--- src/rtl/proc_pkg.sv ---
// Shared definitions for the accumulator processor: opcodes, FSM states,
// ALU operations and instruction-field slicing helpers.
package proc_pkg;

  localparam logic [3:0] OP_NOP   = 4'h0;
  localparam logic [3:0] OP_LDAC  = 4'h1;
  localparam logic [3:0] OP_STAC  = 4'h2;
  localparam logic [3:0] OP_MVAC  = 4'h3;
  localparam logic [3:0] OP_MOVR  = 4'h4;
  localparam logic [3:0] OP_ADD   = 4'h5;
  localparam logic [3:0] OP_SUB   = 4'h6;
  localparam logic [3:0] OP_AND   = 4'h7;
  localparam logic [3:0] OP_LDI   = 4'h8;
  localparam logic [3:0] OP_INC   = 4'h9;
  localparam logic [3:0] OP_JMP   = 4'hA;
  localparam logic [3:0] OP_JMPZ  = 4'hB;
  localparam logic [3:0] OP_JMPNZ = 4'hC;
  localparam logic [3:0] OP_CLR   = 4'hD;
  localparam logic [3:0] OP_RSVD  = 4'hE;
  localparam logic [3:0] OP_END   = 4'hF;

  typedef enum logic [2:0] {
    ST_FETCH,
    ST_DECODE,
    ST_EXEC,
    ST_MEM,
    ST_HALT
  } state_t;

  typedef enum logic [2:0] {
    ALU_PASS,
    ALU_ADD,
    ALU_SUB,
    ALU_AND,
    ALU_INC,
    ALU_CLR
  } alu_op_t;

  // Instruction words are widened to this size so one helper serves any ADDR_W.
  localparam int MAX_IW = 64;

  function automatic logic [3:0] opcode_of(input logic [MAX_IW-1:0] instr, input int addr_w);
    return 4'(instr >> addr_w);
  endfunction

  function automatic logic [MAX_IW-1:0] operand_of(input logic [MAX_IW-1:0] instr, input int addr_w);
    return instr & ((MAX_IW'(1) << addr_w) - MAX_IW'(1));
  endfunction

endpackage

--- src/rtl/proc_alu.sv ---
// Combinational accumulator ALU with zero detect; PASS forwards operand b.
module proc_alu
  import proc_pkg::*;
#(
  parameter int DATA_W = 12
) (
  input  alu_op_t           op,
  input  logic [DATA_W-1:0] a,
  input  logic [DATA_W-1:0] b,
  output logic [DATA_W-1:0] result,
  output logic              zero
);

  always_comb begin
    result = b;
    case (op)
      ALU_ADD: result = a + b;
      ALU_SUB: result = a - b;
      ALU_AND: result = a & b;
      ALU_INC: result = a + DATA_W'(1);
      ALU_CLR: result = '0;
      default: result = b;
    endcase
  end

  assign zero = (result == '0);

endmodule

--- src/rtl/proc_core.sv ---
// Multi-cycle accumulator processor: FETCH/DECODE/EXEC|MEM loop with a
// req/ack data-memory handshake and an absorbing HALT on END.
module proc_core
  import proc_pkg::*;
#(
  parameter int DATA_W   = 12,
  parameter int ADDR_W   = 12,
  parameter int NUM_REGS = 4
) (
  input  logic              clk,
  input  logic              rst,
  output logic [ADDR_W-1:0] im_addr,
  input  logic [ADDR_W+3:0] im_data,
  output logic              dm_req,
  output logic              dm_we,
  output logic [ADDR_W-1:0] dm_addr,
  output logic [DATA_W-1:0] dm_wdata,
  input  logic [DATA_W-1:0] dm_rdata,
  input  logic              dm_ack,
  output logic [ADDR_W-1:0] pc_out,
  output logic [DATA_W-1:0] ac_out,
  output logic              end_process
);

  localparam int IW     = ADDR_W + 4;
  localparam int RIDX_W = (NUM_REGS > 1) ? $clog2(NUM_REGS) : 1;

  state_t            state, next_state;
  logic [ADDR_W-1:0] pc;
  logic [DATA_W-1:0] ac;
  logic              z;
  logic [IW-1:0]     ir;
  logic [DATA_W-1:0] regs [NUM_REGS];

  logic [3:0]        ir_op, fetch_op;
  logic [ADDR_W-1:0] operand;
  logic [RIDX_W-1:0] r_idx;
  logic              r_valid;
  logic [DATA_W-1:0] reg_val;
  alu_op_t           alu_op;
  logic [DATA_W-1:0] alu_b, alu_result;
  logic              alu_zero;

  assign ir_op    = opcode_of(MAX_IW'(ir), ADDR_W);
  assign operand  = ADDR_W'(operand_of(MAX_IW'(ir), ADDR_W));
  assign fetch_op = opcode_of(MAX_IW'(im_data), ADDR_W);
  assign r_idx    = operand[RIDX_W-1:0];
  // Non-power-of-two register counts leave some indices without a register.
  assign r_valid  = (int'(r_idx) < NUM_REGS);
  assign reg_val  = r_valid ? regs[r_idx] : '0;

  always_comb begin
    alu_op = ALU_PASS;
    alu_b  = reg_val;
    case (ir_op)
      OP_ADD:  alu_op = ALU_ADD;
      OP_SUB:  alu_op = ALU_SUB;
      OP_AND:  alu_op = ALU_AND;
      OP_INC:  alu_op = ALU_INC;
      OP_CLR:  alu_op = ALU_CLR;
      OP_LDI:  alu_b  = DATA_W'(operand);
      default: alu_op = ALU_PASS;
    endcase
  end

  proc_alu #(.DATA_W(DATA_W)) u_alu (
    .op     (alu_op),
    .a      (ac),
    .b      (alu_b),
    .result (alu_result),
    .zero   (alu_zero)
  );

  always_ff @(posedge clk) begin
    if (rst) state <= ST_FETCH;
    else     state <= next_state;
  end

  always_comb begin
    next_state = state;
    case (state)
      ST_FETCH:  next_state = ST_DECODE;
      ST_DECODE: begin
        if (fetch_op == OP_LDAC || fetch_op == OP_STAC) next_state = ST_MEM;
        else if (fetch_op == OP_END)                    next_state = ST_HALT;
        else                                            next_state = ST_EXEC;
      end
      ST_EXEC:   next_state = ST_FETCH;
      ST_MEM:    next_state = dm_ack ? ST_FETCH : ST_MEM;
      ST_HALT:   next_state = ST_HALT;
      default:   next_state = ST_FETCH;
    endcase
  end

  always_comb begin
    dm_req      = 1'b0;
    dm_we       = 1'b0;
    end_process = 1'b0;
    case (state)
      ST_MEM: begin
        dm_req = 1'b1;
        dm_we  = (ir_op == OP_STAC);
      end
      ST_HALT: end_process = 1'b1;
      default: ;
    endcase
  end

  assign im_addr  = pc;
  assign pc_out   = pc;
  assign ac_out   = ac;
  assign dm_addr  = operand;
  assign dm_wdata = ac;

  // An ack only commits while in MEM, so one arriving after reset is dropped.
  always_ff @(posedge clk) begin
    if (rst) begin
      pc <= '0;
      ac <= '0;
      z  <= 1'b0;
      ir <= '0;
      for (int i = 0; i < NUM_REGS; i++) regs[i] <= '0;
    end else begin
      case (state)
        ST_DECODE: begin
          ir <= im_data;
          pc <= pc + ADDR_W'(1);
        end
        ST_EXEC: begin
          case (ir_op)
            OP_MVAC:  if (r_valid) regs[r_idx] <= ac;
            OP_MOVR:  ac <= reg_val;
            OP_ADD, OP_SUB, OP_AND, OP_INC, OP_CLR, OP_LDI: begin
              ac <= alu_result;
              z  <= alu_zero;
            end
            OP_JMP:   pc <= operand;
            OP_JMPZ:  if (z)  pc <= operand;
            OP_JMPNZ: if (!z) pc <= operand;
            OP_NOP, OP_RSVD: ;
            default: ;
          endcase
        end
        ST_MEM: if (dm_ack && ir_op == OP_LDAC) ac <= dm_rdata;
        default: ;
      endcase
    end
  end

endmodule

--- config.mk ---
export PLATFORM = asap7
export DESIGN_NAME = proc_core
export DESIGN_NICKNAME = d
export VERILOG_FILES = /design/src/rtl/proc_pkg.sv /design/src/rtl/proc_alu.sv /design/src/rtl/proc_core.sv
export SDC_FILE = /design/constraint.sdc
export NUM_CORES = 1
export LEC_CHECK = 0
export BUFFER_PORTS_ARGS = -buffer_cell BUFx2_ASAP7_75t_R
export CAP_MARGIN = 20
export CORE_MARGIN = 0.75
export CORE_UTILIZATION = 45
export CORNER = TC
export CTS_CLUSTER_SIZE = 10
export DETAILED_ROUTE_END_ITERATION = 8
export PLACE_DENSITY = 0.66
export SYNTH_ARGS = -nofsm -noshare
export SYNTH_HDL_FRONTEND = slang
export SYNTH_HIERARCHICAL = 1
export SYNTH_MINIMUM_KEEP_SIZE = 0
export SYNTH_SLANG_ARGS = --single-unit
--- constraint.sdc ---
# times in ps, capacitances in fF
create_clock -name clk -period 780 [get_ports clk]
set_clock_uncertainty 10 [all_clocks]
set_input_delay 78 -clock clk [delete_from_list [all_inputs] [get_ports clk]]
set_output_delay 78 -clock clk [all_outputs]
set_load 0.5 [all_outputs]
# Word-level counts from Yosys, hierarchy flattened
# Memory sizes are Yosys's and may differ from the RTL's. A register that Yosys moved wholly into a read port is not among the register bits.
# Index checks and enable logic that the tools add are counted.
# word_totals
reg_bits	44
input_bits	31
elab_cells	80
mem_count	1
ramBits	48
romBits	0
latch_bits	0
output_inout_bits	63
# memory_table
memory	depth	width	rd	rd_clocked_by_memory_dff	write_ports	line	text
regs	4	12	1	1	4	proc_core.sv:33	logic [DATA_W-1:0] regs [NUM_REGS];
# op_classes
n_reduce_logical	11
n_eq_ne	30
bitwise	1
n_shift	0
multipliers	0
n_addsub	4
n_mux	28
div_mod_pow	0
order_cmp	0
# ops
op	n
$pmux W12 S2	3
$mux W12	5
$pmux W12 S5	1
$pmux W12 S3	1
$eq A4 B4 Y1 const B	7
$add A12 B1 Y12 const B	2
$eq A4 B3 Y1 const B	4
$pmux W3 S5	1
$add A12 B12 Y12	1
$and A12 B12 Y12	1
$eq A3 B2 Y1 const B	4
$eq A4 B2 Y1 const B	3
$logic_not A12 Y1	1
$pmux W3 S4	1
$reduce_or A12 Y1	1
$sub A12 B12 Y12	1
$mux W1	10
$eq A3 B3 Y1 const B	3
$eq A4 B1 Y1 const B	2
$mux W2	4
$eq A3 B1 Y1 const B	2
$mux W3	2
$ne A3 B3 Y1 const B	2
$reduce_or A6 Y1	1
10 further kinds	11

# Depth between registers and ports, before layout
# depth
depth_word	7
ltp_mapped	20
ltp_nobuf	18

# Modules after synthesis
# The synthesis kept the hierarchy.
# modules_own_cells
module	n_inst	area_each_um2	cells_each
proc_core	1	79.782	675
proc_alu	1	25.777	249

# Least setup slack after synthesis
# OpenSTA, ideal clock, no wires.
# synth_path
kind	register -> register
startpoint	register with a tool-made name
endpoint	register z
slack_ps	124.7
setup_time_ps	20.1
required_time_ps	749.9
stages_incl_launch_ff	19
arrival_ps	625.2
period_less_slack_ps	655.3
cell_sequence	DFFHQNx1 > BUFx2 > BUFx2 > OA211x2 > AO21x1 > OA21x2 > OR5x1 > BUFx3 > OR5x1 > AO221x1 > OA211x2 > BUFx6f > OAI21x1 > OR3x1 > AO211x2 > AND4x1 > AND5x2 > AND5x2 > OA211x2
# synth_lines
element	line	text
to (signal assigned)	proc_core.sv:135	z <= alu_zero;
to (decl)	proc_core.sv:31	logic z;

==> reports/results.tsv <==
metric	value	unit
worstSkewPairLatency	70	ps
maxSlewViolCount	0	
cts_setup_buffers	0	
fin_crit_sh	89.5	%
hold_path_depth	2	
grt_pass1_vias	7341	
grt_max_degree	52	
fin_cells	1046	
drt_iter0_markers	255	
synth_seq_area_share	26.0	%
hold_viol_final	0	
die_area	283	um^2
cp_max_fo	29	
cp-start-kind	register	
placed_cells	1030	
n_antenna_cell	0	
vias_per_cell	7.80	
cts_tree	done	
postCtsHoldBufs	0	
endpoint_kind	register	
yosysWarnings	33	
cts_resized	0	
rows	56	
hp-class	input pin to register	
drv_cap	0	
arrival	755	ps
cts-buffers-inserted	9	
drive_gt1_share	29.9	%
port_buffers	93	
status	finished clean	
switching_share	33.3	%
worst_pin_slew	248	ps
ir_drop	1330	uV
pwr-share-comb	30.0	%
p_total	402	uW
grt_setup_unrepaired	no	
setup_viol_count_final	0	
wirelength	2340	um
syn_area_per_cell	0.114	um^2
holdWs	25.1	ps
critical_path_class	register to register	
grt_pass1_wl	3720	um
wl_per_cell	2.24	um
p_int	268	uW
cts_sinks	94	
ys_ff_latch	94	
ys.flop_type	DFFHQNx1	
yosysUniqueCellTypes	42	
die_y	16.8	um
place_congestion	0.559	
grt_usage	10.1	%
vias	8160	
fin_setup_tns	0	ps
p_sw	134	uW
clkSlewWorstSetupHoldPaths	32	ps
leakage	0.109	uW
power.share.clock	30.3	%
core	231	um^2
fmax	1.43	GHz
fin_nets	961	
rr_worst_depth	16	
netlist_instances	924	
clockBufferDepth	2	
power.share.sequential	39.7	%
syn_area	106	um^2
antenna_left	0	
p_per_area	3610	nW/um^2
worstPathRequired	838	ps
start_util	45.7	%
synth_nets	956	
postLayoutCoreUtil	48.2	%
die_w	16.8	um
relSlewSlack	22.5	%
pin_count	94	
first_pass_iters	4	
grt.overflow.total	0	
drc	0	
hpwl	1730	um
clk_root_buffer_cell	BUFx4	
htree_levels	3	
async_flop_share	0	%
layout_min_cycle_time	698	ps
area_delta_synth_final	5.46	%
## layout make-up
class	instances	area [um^2]
tap	112	3.27
clock inverter	4	0.744
sequential	94	27.4
inverter	115	5.09
multi-input combinational	605	64.7
clock buffer	12	2.23
fill	1232	120
timing repair buffer	104	7.86
## synthesized netlist by cell type, types with 4 or more instances
cell type    n  area (um^2)
XNOR2x2      9         1.44
OR4x1        8        0.816
OAI21x1     48         5.60
OR2x2       18         1.57
BUFx2       98         7.14
AOI21x1     14         1.63
AO221x1     15         2.19
XOR2x2       4        0.642
OAI22x1     14         2.04
OR5x1        8        0.933
AO211x2      6         1.40
NAND2x1     68         5.95
AND3x1      17         1.49
OA21x2      24         2.45
AND5x1       4        0.467
NOR2x1      53         4.64
AND4x1       8        0.816
AO22x1       6        0.787
AND2x2      16         1.40
MAJx2        7        0.919
OA211x2     64         7.46
NAND3x1      7         1.12
NOR3x1       5        0.802
AO21x1      81         7.09
BUFx3        8        0.700
OR3x1       72         6.30
AO32x1      13         1.52
DFFHQNx1    94         27.4
INVx1      113         4.94
## power by group through the flow
stage	clock, uW	sequential (uW)	combinational [uW]
6_report	122	159	121
5_1_grt	126	160	127
4_1_cts	123	159	120
3_5_place_dp	0	166	120
3_3_place_gp	0	166	120
2_1_floorplan	0	161	114
## through the flow
stage	cell area [um^2]	worst slack [ps]
floorplan	106	125
global placement	108	93.1
detailed placement	108	90.0
CTS	111	84.5
global route	111	60.8
finish	111	82.3
## sequential cells by signal, indices dropped and copies added (netlist names), named ones only
| register | flops |
|---|---|
| im_addr | 12 |
| ir | 16 |
| state | 3 |
| ac_out | 12 |
| regs | 48 |
| z | 1 |
## placed cells by master, fill, tap and decap left out, types with 7 or more instances in the layout
master,n
INVx1,113
OA211x2,64
NOR2x1,53
AO21x1,81
DFFHQNx1,93
XNOR2x2,9
AND2x2,16
BUFx4,9
AND4x1,8
OAI22x1,14
NAND2x1,68
AO32x1,13
AOI21x1,14
BUFx3,10
BUFx2,93
OR2x2,18
OR3x1,72
OR5x1,8
OAI21x1,48
OR4x1,8
OA21x2,24
NAND3x1,7
AND3x1,17
AO221x1,15
MAJx2,7
## cells by family (layout without fill, tap and decap cells)
kind of cell | count (synthesis) | count (layout) | synth area share (%)
AO/OA/AOI/OAI | 297 | 297 | 32.7
AND/OR/NAND/NOR | 287 | 287 | 25.6
buffers and inverters | 225 | 235 | 12.7
flip-flops | 94 | 94 | 26.0
XOR/XNOR | 13 | 13 | 1.98
adder cells (fa/ha/maj) | 8 | 8 | 1.06
## path summary, 6_finish.rpt
| check | from | end | slack, ps |
|---|---|---|---|
| worst max-delay path | register | ac_out[9] | 82 |
| worst min-delay path | im_data[10] | ir[10] | 25 |
| worst max register to register | register | ac_out[9] | 82 |
| worst min register to register | regs[3][5] | regs[3][5] | 40 |
## critical path, stage by stage, from the launching register on
cell and delay (ps):
DFFHQNx2 119, OA211x2 57, AO21x1 28, OA21x2 43, OR5x1 71, OR4x1 50
AO221x1 37, AND2x2 24, XNOR2x2 29, OR3x1 36, OR3x1 35, NAND2x1 15
AND4x1 38, INVx1 11, AO21x1 21, OA211x2 34, OA211x2 33
## layer usage
metal	GRT usage [%]	vias up	routed length, um
M6	0	0	0
M2	25.3	4463	975
M1	-	3202	-
M3	19.6	464	1120
M5	1.43	0	28
M4	3.11	31	221
M7	0	-	0
Note: power is estimated with default switching activity, not from simulation.
